==> src/rtl/e1_byte_serializer_pkg.sv <==
// Shared constants and types for the E1 byte serializer.
// Widths of the FIFO entry fields and the serializer state encoding live here.
// Bit order on the serial side is MSB-first.
package e1_byte_serializer_pkg;

  localparam int E1N_DEF = 7;   // number of E1 tributaries
  localparam int E1W_DEF = 3;   // channel number width
  localparam int IAW_DEF = 4;   // input FIFO address width
  localparam int DAT_W   = 8;   // data field width of an entry
  localparam int NB_W    = 4;   // valid-bit count field width of an entry

  // The bit on the wire is always the top bit of the shift register.
  localparam int MSB_BIT = DAT_W - 1;

  typedef enum logic {
    S_IDLE  = 1'b0,
    S_SHIFT = 1'b1
  } ser_state_e;

  // Oversize bit counts are shortened to a full byte before storage.
  function automatic logic [NB_W-1:0] clamp_nb(input logic [NB_W-1:0] nb);
    return (nb > NB_W'(DAT_W)) ? NB_W'(DAT_W) : nb;
  endfunction

endpackage

==> src/rtl/e1_byte_serializer_if.sv <==
// Byte-wide tributary input bus of the serializer.
// Master offers Byte_DV/Cha/Dat/Nb; slave answers with Byte_Rdy.
// A byte moves when CE & Byte_DV & Byte_Rdy.
interface e1_byte_serializer_if #(
  parameter int E1W = e1_byte_serializer_pkg::E1W_DEF
) ();
  import e1_byte_serializer_pkg::*;

  logic             Byte_DV;
  logic [E1W-1:0]   Byte_Cha;
  logic [DAT_W-1:0] Byte_Dat;
  logic [NB_W-1:0]  Byte_Nb;
  logic             Byte_Rdy;

  modport master (output Byte_DV, Byte_Cha, Byte_Dat, Byte_Nb, input Byte_Rdy);
  modport slave  (input Byte_DV, Byte_Cha, Byte_Dat, Byte_Nb, output Byte_Rdy);

endinterface

==> src/rtl/e1_byte_fifo.sv <==
// Single-clock CE-gated FIFO holding serializer input entries, with occupancy count.
// Latency: a pushed entry is readable (first-word fall-through) from the next CE cycle.
// Backpressure: none generated here; pushes into a full FIFO are ignored.
module e1_byte_fifo #(
  parameter int W  = 15,
  parameter int AW = 4
) (
  input  logic         clk,
  input  logic         rst,
  input  logic         ce,
  input  logic         push,
  input  logic [W-1:0] wr_dat,
  input  logic         pop,
  output logic [W-1:0] rd_dat,
  output logic         empty,
  output logic [AW:0]  fill,
  output logic [AW:0]  fill_nxt
);
  localparam int DEPTH = 2 ** AW;

  logic [W-1:0]  mem_q [DEPTH];
  logic [AW-1:0] wr_ptr_q, wr_ptr_d;
  logic [AW-1:0] rd_ptr_q, rd_ptr_d;
  logic [AW:0]   fill_q, fill_d;
  logic          do_push, do_pop;

  // Pointer and occupancy update; nothing moves outside CE cycles.
  always_comb begin
    do_push  = ce & push & (fill_q != (AW+1)'(DEPTH));
    do_pop   = ce & pop & (fill_q != '0);
    wr_ptr_d = wr_ptr_q;
    rd_ptr_d = rd_ptr_q;
    fill_d   = fill_q;
    if (do_push) wr_ptr_d = wr_ptr_q + 1'b1;
    if (do_pop)  rd_ptr_d = rd_ptr_q + 1'b1;
    case ({do_push, do_pop})
      2'b10:   fill_d = fill_q + 1'b1;
      2'b01:   fill_d = fill_q - 1'b1;
      default: fill_d = fill_q;
    endcase
  end

  // Pointer and occupancy registers with synchronous reset.
  always_ff @(posedge clk) begin
    if (rst) begin
      wr_ptr_q <= '0;
      rd_ptr_q <= '0;
      fill_q   <= '0;
    end else begin
      wr_ptr_q <= wr_ptr_d;
      rd_ptr_q <= rd_ptr_d;
      fill_q   <= fill_d;
    end
  end

  // Storage array; stale contents are never read because fill gates the reads.
  always_ff @(posedge clk) begin
    if (do_push) mem_q[wr_ptr_q] <= wr_dat;
  end

  assign rd_dat   = mem_q[rd_ptr_q];
  assign empty    = (fill_q == '0);
  assign fill     = fill_q;
  assign fill_nxt = fill_d;

endmodule

==> src/rtl/e1_byte_serializer.sv <==
// Buffers tagged E1 tributary bytes and emits them MSB-first, one bit per CE cycle.
// Latency: byte accepted in CE cycle n -> first bit valid in CE cycle n+2; back-to-back bytes stream without gaps.
// Backpressure: Byte_Rdy (registered) drops at Fill = 2**IAW-1; bytes offered while low are dropped and flagged in Ovf.
module e1_byte_serializer
  import e1_byte_serializer_pkg::*;
#(
  parameter int E1N = E1N_DEF,
  parameter int E1W = E1W_DEF,
  parameter int IAW = IAW_DEF
) (
  input  logic                Ck,
  input  logic                Rs,
  input  logic                CE,
  e1_byte_serializer_if.slave byte_if,
  input  logic                Ovf_Clr,
  output logic                Mux_E1_DV,
  output logic [E1W-1:0]      Mux_E1_Cha,
  output logic                Mux_E1_Dat,
  output logic                Ovf,
  output logic                Err,
  output logic [IAW:0]        Fill
);
  localparam int EW    = E1W + DAT_W + NB_W;
  localparam int DEPTH = 2 ** IAW;

  ser_state_e       state_q, state_d;
  logic [DAT_W-1:0] shift_q, shift_d;
  logic [NB_W-1:0]  cnt_q, cnt_d;
  logic [E1W-1:0]   cha_q, cha_d;
  logic [E1W-1:0]   cha_hold_q, cha_hold_d;
  logic             dat_hold_q, dat_hold_d;
  logic             rdy_q, rdy_d;
  logic             ovf_q, ovf_d;
  logic             err_q, err_d;

  logic             accept, cha_bad, nb_zero, nb_big, push, pop, empty;
  logic [EW-1:0]    wr_dat, rd_dat;
  logic [E1W-1:0]   rd_cha;
  logic [DAT_W-1:0] rd_byte;
  logic [NB_W-1:0]  rd_nb;
  logic [IAW:0]     fifo_fill, fifo_fill_nxt;

  // Qualify the offered byte: Nb=0 and bad channels are not stored, oversize Nb is clamped.
  always_comb begin
    accept  = CE & byte_if.Byte_DV & rdy_q;
    cha_bad = 32'(byte_if.Byte_Cha) >= E1N;
    nb_zero = (byte_if.Byte_Nb == '0);
    nb_big  = (byte_if.Byte_Nb > NB_W'(DAT_W));
    push    = accept & ~cha_bad & ~nb_zero;
    wr_dat  = {byte_if.Byte_Cha, byte_if.Byte_Dat, clamp_nb(byte_if.Byte_Nb)};
  end

  e1_byte_fifo #(
    .W  (EW),
    .AW (IAW)
  ) u_fifo (
    .clk      (Ck),
    .rst      (Rs),
    .ce       (CE),
    .push     (push),
    .wr_dat   (wr_dat),
    .pop      (pop),
    .rd_dat   (rd_dat),
    .empty    (empty),
    .fill     (fifo_fill),
    .fill_nxt (fifo_fill_nxt)
  );

  assign {rd_cha, rd_byte, rd_nb} = rd_dat;

  // Serializer next state: load from the FIFO when idle, reload on the last bit to avoid gaps.
  always_comb begin
    state_d    = state_q;
    shift_d    = shift_q;
    cnt_d      = cnt_q;
    cha_d      = cha_q;
    dat_hold_d = dat_hold_q;
    cha_hold_d = cha_hold_q;
    pop        = 1'b0;
    if (CE) begin
      case (state_q)
        S_IDLE: begin
          if (!empty) begin
            pop     = 1'b1;
            shift_d = rd_byte;
            cnt_d   = rd_nb;
            cha_d   = rd_cha;
            state_d = S_SHIFT;
          end
        end
        S_SHIFT: begin
          dat_hold_d = shift_q[MSB_BIT];
          cha_hold_d = cha_q;
          shift_d    = {shift_q[DAT_W-2:0], 1'b0};
          cnt_d      = cnt_q - 1'b1;
          if (cnt_q == NB_W'(1)) begin
            if (!empty) begin
              pop     = 1'b1;
              shift_d = rd_byte;
              cnt_d   = rd_nb;
              cha_d   = rd_cha;
            end else begin
              state_d = S_IDLE;
            end
          end
        end
        default: state_d = S_IDLE;
      endcase
    end
  end

  // Sticky flags and registered ready; a same-cycle set beats the clear.
  always_comb begin
    ovf_d = ovf_q;
    err_d = err_q;
    rdy_d = rdy_q;
    if (CE) begin
      if (Ovf_Clr) begin
        ovf_d = 1'b0;
        err_d = 1'b0;
      end
      if (byte_if.Byte_DV & ~rdy_q) ovf_d = 1'b1;
      if (accept & (cha_bad | nb_big)) err_d = 1'b1;
      rdy_d = 32'(fifo_fill_nxt) <= DEPTH - 2;
    end
  end

  // State registers with synchronous reset; reset discards any partial byte.
  always_ff @(posedge Ck) begin
    if (Rs) begin
      state_q    <= S_IDLE;
      shift_q    <= '0;
      cnt_q      <= '0;
      cha_q      <= '0;
      cha_hold_q <= '0;
      dat_hold_q <= 1'b0;
      rdy_q      <= 1'b0;
      ovf_q      <= 1'b0;
      err_q      <= 1'b0;
    end else begin
      state_q    <= state_d;
      shift_q    <= shift_d;
      cnt_q      <= cnt_d;
      cha_q      <= cha_d;
      cha_hold_q <= cha_hold_d;
      dat_hold_q <= dat_hold_d;
      rdy_q      <= rdy_d;
      ovf_q      <= ovf_d;
      err_q      <= err_d;
    end
  end

  assign Mux_E1_DV        = (state_q == S_SHIFT);
  assign Mux_E1_Dat       = Mux_E1_DV ? shift_q[MSB_BIT] : dat_hold_q;
  assign Mux_E1_Cha       = Mux_E1_DV ? cha_q : cha_hold_q;
  assign byte_if.Byte_Rdy = rdy_q;
  assign Ovf              = ovf_q;
  assign Err              = err_q;
  assign Fill             = fifo_fill;

endmodule

==> src/flat_wrapper.sv <==
// flat-port wrapper written by rule: the top's interface ports become plain ports
module e1_byte_serializer_flat import e1_byte_serializer_pkg::*;
#(
  parameter int E1N = E1N_DEF,
  parameter int E1W = E1W_DEF,
  parameter int IAW = IAW_DEF
)
  (Ck, Rs, CE, Ovf_Clr, Mux_E1_DV, Mux_E1_Cha, Mux_E1_Dat, Ovf, Err, Fill, byte_if_Byte_DV, byte_if_Byte_Cha, byte_if_Byte_Dat, byte_if_Byte_Nb, byte_if_Byte_Rdy);
  e1_byte_serializer_if #(.E1W(E1W)) byte_if_i ();
  input  logic Ck;
  input  logic Rs;
  input  logic CE;
  input  logic Ovf_Clr;
  output logic Mux_E1_DV;
  output logic [E1W-1:0] Mux_E1_Cha;
  output logic Mux_E1_Dat;
  output logic Ovf;
  output logic Err;
  output logic [IAW:0] Fill;
  input wire logic [$bits(byte_if_i.Byte_DV)-1:0] byte_if_Byte_DV;
  input wire logic [$bits(byte_if_i.Byte_Cha)-1:0] byte_if_Byte_Cha;
  input wire logic [$bits(byte_if_i.Byte_Dat)-1:0] byte_if_Byte_Dat;
  input wire logic [$bits(byte_if_i.Byte_Nb)-1:0] byte_if_Byte_Nb;
  output wire logic [$bits(byte_if_i.Byte_Rdy)-1:0] byte_if_Byte_Rdy;
  assign byte_if_i.Byte_DV = byte_if_Byte_DV;
  assign byte_if_i.Byte_Cha = byte_if_Byte_Cha;
  assign byte_if_i.Byte_Dat = byte_if_Byte_Dat;
  assign byte_if_i.Byte_Nb = byte_if_Byte_Nb;
  assign byte_if_Byte_Rdy = byte_if_i.Byte_Rdy;
  e1_byte_serializer #(.E1N(E1N), .E1W(E1W), .IAW(IAW)) u_core (.Ck(Ck), .Rs(Rs), .CE(CE), .byte_if(byte_if_i), .Ovf_Clr(Ovf_Clr), .Mux_E1_DV(Mux_E1_DV), .Mux_E1_Cha(Mux_E1_Cha), .Mux_E1_Dat(Mux_E1_Dat), .Ovf(Ovf), .Err(Err), .Fill(Fill));
endmodule
==> config.mk <==
export PLATFORM = asap7
export DESIGN_NAME = e1_byte_serializer_flat
export DESIGN_NICKNAME = d
export VERILOG_FILES = /design/src/rtl/e1_byte_serializer_pkg.sv /design/src/rtl/e1_byte_serializer_if.sv /design/src/rtl/e1_byte_fifo.sv /design/src/rtl/e1_byte_serializer.sv /design/src/flat_wrapper.sv
export SDC_FILE = /design/constraint.sdc
export NUM_CORES = 1
export LEC_CHECK = 0
export ABC_AREA = 1
export BUFFER_PORTS_ARGS = -buffer_cell BUFx2_ASAP7_75t_R
export CORE_MARGIN = 1
export CORE_UTILIZATION = 35
export CORNER = TC
export DETAILED_ROUTE_END_ITERATION = 8
export MAX_ROUTING_LAYER = M5
export PLACE_DENSITY = 0.62
export SYNTH_ARGS = -nofsm -noshare
export SYNTH_HDL_FRONTEND = slang
export SYNTH_SLANG_ARGS = --single-unit
==> constraint.sdc <==
# times in ps, capacitances in fF
create_clock -name Ck -period 510 [get_ports Ck]
set_clock_uncertainty 10 [all_clocks]
set_input_delay 51 -clock Ck [delete_from_list [all_inputs] [get_ports Ck]]
set_output_delay 51 -clock Ck [all_outputs]
set_load 10 [all_outputs]
==> results of run 1 <==
area by class of cell:
class,count,area [µm²],area share
Clock inverter,3,0.2479,0.001233
Inverter,94,4.389,0.02184
Timing Repair Buffer,74,6.167,0.03069
Sequential cell,280,81.69,0.4065
Tap cell,174,5.074,0.02524
Clock buffer,25,7.086,0.03526
Multi-Input combinational cell,1022,96.33,0.4793
layer usage:
metal  share of wire  global-route usage
M2              0.41              0.1829
M3              0.51              0.1642
M4             0.070            0.007488
M5             0.016             0.01120
M6                 0                   -
M7                 0                   -
cell families (layout without fill, tap and decap cells):
kind of cell               count (synthesis)  count (layout)  synth area share
adders and majority gates                  1               1          0.001044
and+or+nand+nor                          405             405            0.1953
DFF                                      280             280            0.4176
AOI/OAI and AO/OA                        613             613            0.2939
xor gates and xnor gates                   3               3          0.002461
buffers and inverters                    223             196           0.08971
worst max-delay path: stages, from the launching register on:
cell and delay [ps]:
DFFHQNx1 78, NAND2x2 41, NOR2x2 24, NAND2x2 18, NAND3x2 26, NAND2x2 33, FAx1 44, INVx1 37
NOR2x1 15, AND2x2 26, INVx1 12, OAI21x1 13, NAND3x1 20, NAND2x2 14, NAND2x1 13, AOI21x1 10
registers in the layout, summed over array words and instances, names as in the netlist, named ones only:
signal / cells
u_core.u_fifo.mem_q: 240
u_core.shift_q: 8
u_core.u_fifo.fill: 5
u_core.cnt_q: 4
u_core.u_fifo.rd_ptr_q: 4
u_core.u_fifo.wr_ptr_q: 4
u_core.cha_hold_q: 3
u_core.cha_q: 3
u_core.Err: 1
u_core.Mux_E1_DV: 1
u_core.Ovf: 1
u_core.byte_if.Byte_Rdy: 1
u_core.dat_hold_q: 1
how the worst max path moves through the flow:
| stage | slack [ps] | startpoint | to | cells past startpoint |
|---|---|---|---|---|
| global placement | 62 | byte_if_Byte_Cha[2] | u_core.byte_if.Byte_Rdy$_SDFFE_PP0P_ | 16 |
| detailed placement | 58 | byte_if_Byte_Cha[2] | u_core.byte_if.Byte_Rdy$_SDFFE_PP0P_ | 16 |
| floorplan | 87 | u_core.u_fifo.fill[4]$_SDFF_PP0_ | u_core.byte_if.Byte_Rdy$_SDFFE_PP0P_ | 14 |
| finish | 65 | u_core.u_fifo.fill[2]$_SDFF_PP0_ | u_core.byte_if.Byte_Rdy$_SDFFE_PP0P_ | 15 |
| global route | 47 | u_core.u_fifo.fill[2]$_SDFF_PP0_ | u_core.byte_if.Byte_Rdy$_SDFFE_PP0P_ | 15 |
| CTS | 68 | u_core.u_fifo.fill[2]$_SDFF_PP0_ | u_core.byte_if.Byte_Rdy$_SDFFE_PP0P_ | 15 |
per-stage QoR:
step,power (mW),util
4_1_cts,2.020,0.3622
3_3_place_gp,1.503,0.3487
3_5_place_dp,1.506,0.3487
5_1_grt,2.069,0.3626
6_report,2.015,0.3626
2_1_floorplan,1.438,-
cells in the mapped netlist, types with 4 or more instances:
| master | n |
|---|---|
| INVx2 | 14 |
| NAND3x1 | 9 |
| NAND2x1 | 21 |
| BUFx12f | 12 |
| OA211x2 | 12 |
| AOI221x1 | 4 |
| AO21x1 | 461 |
| AND3x2 | 4 |
| OA22x2 | 5 |
| OAI21x1 | 24 |
| NOR2x1 | 214 |
| AND2x2 | 35 |
| OA21x2 | 16 |
| AO21x2 | 63 |
| BUFx3 | 18 |
| AND2x4 | 4 |
| AND3x1 | 76 |
| NAND2x2 | 8 |
| OR3x1 | 23 |
| BUFx2 | 81 |
| DFFHQNx1 | 280 |
| INVx1 | 79 |
| BUFx6f | 16 |
| AOI21x1 | 26 |
what timing repair did:
item / CTS / global route
hold endpoints to repair: 4 / 4
resized for setup: 0 / 0
hold buffers: 2 / 3
power by group through the flow:
stage / sequential (mW) / combinational (mW) / clock, mW
floorplan: 0.801 / 0.638 / 0
detailed placement: 0.808 / 0.698 / 0
global route: 0.787 / 0.732 / 0.551
global placement: 0.807 / 0.696 / 0
CTS: 0.786 / 0.700 / 0.535
finish: 0.785 / 0.699 / 0.531
cell usage in the layout, fill, tap and decap left out, drive strengths merged, types with 5 or more instances in the layout:
cell type,Yosys,final
OAI21,24,24
DFFHQN,280,280
BUF,129,99
OA22,5,5
INV,94,97
AND3,80,80
AO21,524,524
AOI21,26,26
AND2,39,39
NAND2,29,29
NAND3,11,11
OA21,16,16
OA211,12,12
NOR3,5,5
OR3,23,23
NOR2,217,217
==> results.toml, run 1 <==
[power_and_ir_drop]
switching_share = 0.3327
p_leak_nw = 196.0
p_clk_frac = 0.264
power_density_nw_per_um2 = 10030
p_int_mw = 1.344
vdd_ir_drop_max_uv = 5303
pwr-share-seq = 0.389
comb_power_share = 0.347
switching_power_mw = 0.6704

[sta]
min_period_ps = 445.3
hold_violations = 0
whs_ps = 2.671
worst_pin_slew_ps = 218.9
maxSlewHeadroom = 0.3160
post-route-period-util = 0.8732
max_freq_mhz = 2246
drv_slew = 0
setup_tns_ps = 0
setup_ws_ps = 64.68
rsz0062_at_grt = "false"
final-setup-viol-count = 0

[global_route]
grt_pass1_vias = 11700
grt.overflow.total = 0
grt_max_degree = 71
track_usage = 0.09896
grt_pass1_wl_mm = 6.384

[routing]
dr_wl_m4_um = 292
dr.first_iter.drc_count = 297
drt-total-wl_mm = 4.181
drtAntennaViolNets = 0
num_vias = 12800
avgRoutedWirePerCell_um = 2.501
wl_m3_mm = 2.119
wirelength_m2_mm = 1.701
drt_pre_antenna_iters = 4
drc_errors = 0
via_per_inst = 7.653

[worst_setup_path]
cp-end-kind = "register"
path_class = "reg -> reg"
start_kind = "register"
r2r_cells = 15
path_max_fanout = 8
worstReg2RegStart = "u_core.u_fifo.fill[2]$_SDFF_PP0_"
crit_arrival_ps = 515
r2r-end = "u_core.byte_if.Byte_Rdy$_SDFFE_PP0P_"
rrSetupSlack_ps = 65
required_ps = 580

[placement]
pre_cts_slack_ps = 57.60
port-buffer-count = 32
gp_congestion = 0.5800
dp_cells = 1639
hpwl_mm = 2.571
dpl_cell_area_um2 = 193.3

[cts]
cts.sinks = 280
post-cts-setup-buffers = 0
numCtsBuffers = 16
root_buffer = "BUFx8"
clock_latency_ps = 86
htreeDepth = 1
clockBufferDepth = 3
cts.clk_slew.worst_paths_ps = 21
cts_tree = "built"

[cells_and_area]
drive_above_1_share = 0.1869
n_fill_cell = 2510
final_nets = 1509
antenna_cells = 0
area_growth_pct = 2.796
fin_cells = 1672
design_area_um2 = 201.0

[yosys]
netlist_top_cells_area = "DFFHQNx1 42%, AO21x1 21%, NOR2x1 9.6%, AND3x1 3.4%, AO21x2 3.3%"
netlist_area_um2 = 195.5
syn_nets = 1546
synthArstFlopShare = 0
synth_cell_types = 34
synth_cells = 1525
ys_seq_area_frac = 0.4176
yosysTopAreaCell = "DFFHQNx1"
synth_ff_type = "DFFHQNx1"
ys_seq_elements = 280
ys_warn_count = 1
netlist.area_leader.share = 0.4176
synth_area_per_cell_um2 = 0.1282

[hold_path]
hold_class = "in -> reg"
hold_depth = 2
hp-start = "byte_if_Byte_Cha[2]"
min_to = "u_core.u_fifo.mem_q[10][14]$_DFFE_PP_"

[die]
die_h_um = 25.64
initial_core_util = 0.3527
rows = 87
core_area_um2 = 554.3
die_w_um = 25.64
die_area_um2 = 657.2
io_pins = 33

[job]
max_cap_viol_count = 0

[status]
outcome = "finished clean"
No activity file was read; power rests on OpenSTA's default activity.
==> run 2, diff against run 1 <==
--- a/config.mk
+++ b/config.mk
@@ -7,10 +7,10 @@
 export LEC_CHECK = 0
 export ABC_AREA = 1
 export BUFFER_PORTS_ARGS = -buffer_cell BUFx2_ASAP7_75t_R
-export CORE_MARGIN = 1
 export CORE_UTILIZATION = 35
 export CORNER = TC
 export DETAILED_ROUTE_END_ITERATION = 8
+export GPL_TIMING_DRIVEN = 0
 export MAX_ROUTING_LAYER = M5
 export PLACE_DENSITY = 0.62
 export SYNTH_ARGS = -nofsm -noshare
==> results.toml, run 2 (synthesis gave the netlist of run 1 again) <==
[power_and_ir_drop]
p_clk_frac = 0.256
power_density_nw_per_um2 = 9909
vdd_ir_drop_max_uv = 4031
comb_power_share = 0.371
design_power_total_mw = 2.096
p_leak_nw = 216.5
pwr-share-seq = 0.374
switching_power_mw = 0.7242
switching_share = 0.3456
p_int_mw = 1.371

[global_route]
track_usage = 0.1175
grt_pass1_wl_mm = 7.281
grt_max_degree = 24
grt.overflow.total = 0
grt_pass1_vias = 12240

[placement]
gp_congestion = 0.6568
dpl_cell_area_um2 = 202.6
pre_cts_slack_ps = 59.79
port-buffer-count = 27
dp_cells = 1726
hpwl_mm = 3.609

[sta]
worst_pin_slew_ps = 93.55
hold_violations = 0
maxSlewHeadroom = 0.7076
final-setup-viol-count = 0
drv_slew = 0
setup_ws_ps = 63.36
min_period_ps = 446.6
max_freq_mhz = 2239
whs_ps = 3.409
setup_tns_ps = 0
post-route-period-util = 0.8758
rsz0062_at_grt = "false"

[routing]
highest_layer = "M5"
num_vias = 13740
wl_m3_mm = 2.444
dr_wl_m4_um = 433
drc_errors = 0
via_per_inst = 7.745
drt-total-wl_mm = 4.982
avgRoutedWirePerCell_um = 2.808
drt_pre_antenna_iters = 4
wirelength_m2_mm = 2.037
dr.first_iter.drc_count = 288
drtAntennaViolNets = 0

[cts]
cts_tree = "built"
root_buffer = "BUFx8"
numCtsBuffers = 17
htreeDepth = 1
clock_latency_ps = 87
post-cts-setup-buffers = 0
post_cts_resized = 0
clockBufferDepth = 3
cts.sinks = 280
cts.clk_slew.worst_paths_ps = 18

[die]
rows = 87
core_area_um2 = 554.3
die_area_um2 = 657.2
die_h_um = 25.64
die_w_um = 25.64
io_pins = 33
initial_core_util = 0.3527

[cells_and_area]
drive_above_1_share = 0.2363
mostFrequentLayoutCells = "461 x AO21x1, 280 x DFFHQNx1, 214 x NOR2x1"
top_register = "u_core.u_fifo.mem_q"
area_growth_pct = 8.173
antenna_cells = 0
final_nets = 1611
largest_reg_flops = 240
layout_commonest_cell = "AO21x1"
fin_util = 0.3815
design_area_um2 = 211.5
fin_cells = 1774

[worst_setup_path]
path_max_fanout = 10
required_ps = 572
crit_arrival_ps = 508
cp-end-kind = "register"
start_kind = "register"
path_class = "reg -> reg"
rrSetupSlack_ps = 63

[hold_path]
hold_class = "in -> reg"

[status]
outcome = "finished clean"

[job]
max_cap_viol_count = 0
run 2: cell count changes in the layout (fill, tap and decap cells not counted), sizes merged:
cell and change:
INV -3, CKINVDC +1, BUF +104
run 2: area by class of cell:
class | count | area, µm²
Fill cell | 2635 | 342.8
Multi-Input combinational cell | 1022 | 96.33
Sequential cell | 280 | 81.65
Buffer | 129 | 13.19
Clock buffer | 28 | 7.203
Tap cell | 174 | 5.074
Inverter | 94 | 4.345
Timing Repair Buffer | 46 | 3.353
Clock inverter | 1 | 0.3499
run 2: power by group through the flow:
stage                     clock [mW]  combinational, mW  sequential [mW]
after floorplan                    0              0.638            0.801
after global placement             0              0.765            0.805
after detailed placement           0              0.768            0.805
after CTS                      0.536              0.773            0.784
after global routing           0.557              0.806            0.784
final                          0.536              0.777            0.783
run 2: critical path, cell delays in order (launching register included):
cell      delay, ps
DFFHQNx1         76
NAND2x2          41
NOR3x2           29
NOR3x2           41
NAND2x2          27
FAx1             51
INVx1            37
NOR2x1           15
AND2x2           24
INVx1            11
OAI21x1          10
NAND3x1          16
NAND2x2          16
NAND2x1          11
AOI21x1          12
run 2: worst paths after layout:
kind | to | from | depth (start not counted)
setup / recovery | u_core.byte_if.Byte_Rdy$_SDFFE_PP0P_ | u_core.u_fifo.fill[0]$_SDFF_PP0_ | 14
hold / removal | u_core.u_fifo.mem_q[7][11]$_DFFE_PP_ | byte_if_Byte_Dat[7] | 3
setup reg to reg | u_core.byte_if.Byte_Rdy$_SDFFE_PP0P_ | u_core.u_fifo.fill[0]$_SDFF_PP0_ | 14
hold reg to reg | u_core.u_fifo.mem_q[15][1]$_DFFE_PP_ | u_core.u_fifo.mem_q[15][1]$_DFFE_PP_ | 1
run 2: metal layers:
metal | vias to the layer above | global-route usage
M1 | 5244 | -
M2 | 7707 | 0.2220
M3 | 733 | 0.1885
M4 | 55 | 0.01438
M5 | 0 | 0.01108
M6 | 0 | -
M7 | - | -
run 2: repair_timing:
action / CTS / global route
endpoints found under the setup margin: 0 / 0
hold buffers: 18 / 1
hold endpoints to repair: 75 / 1
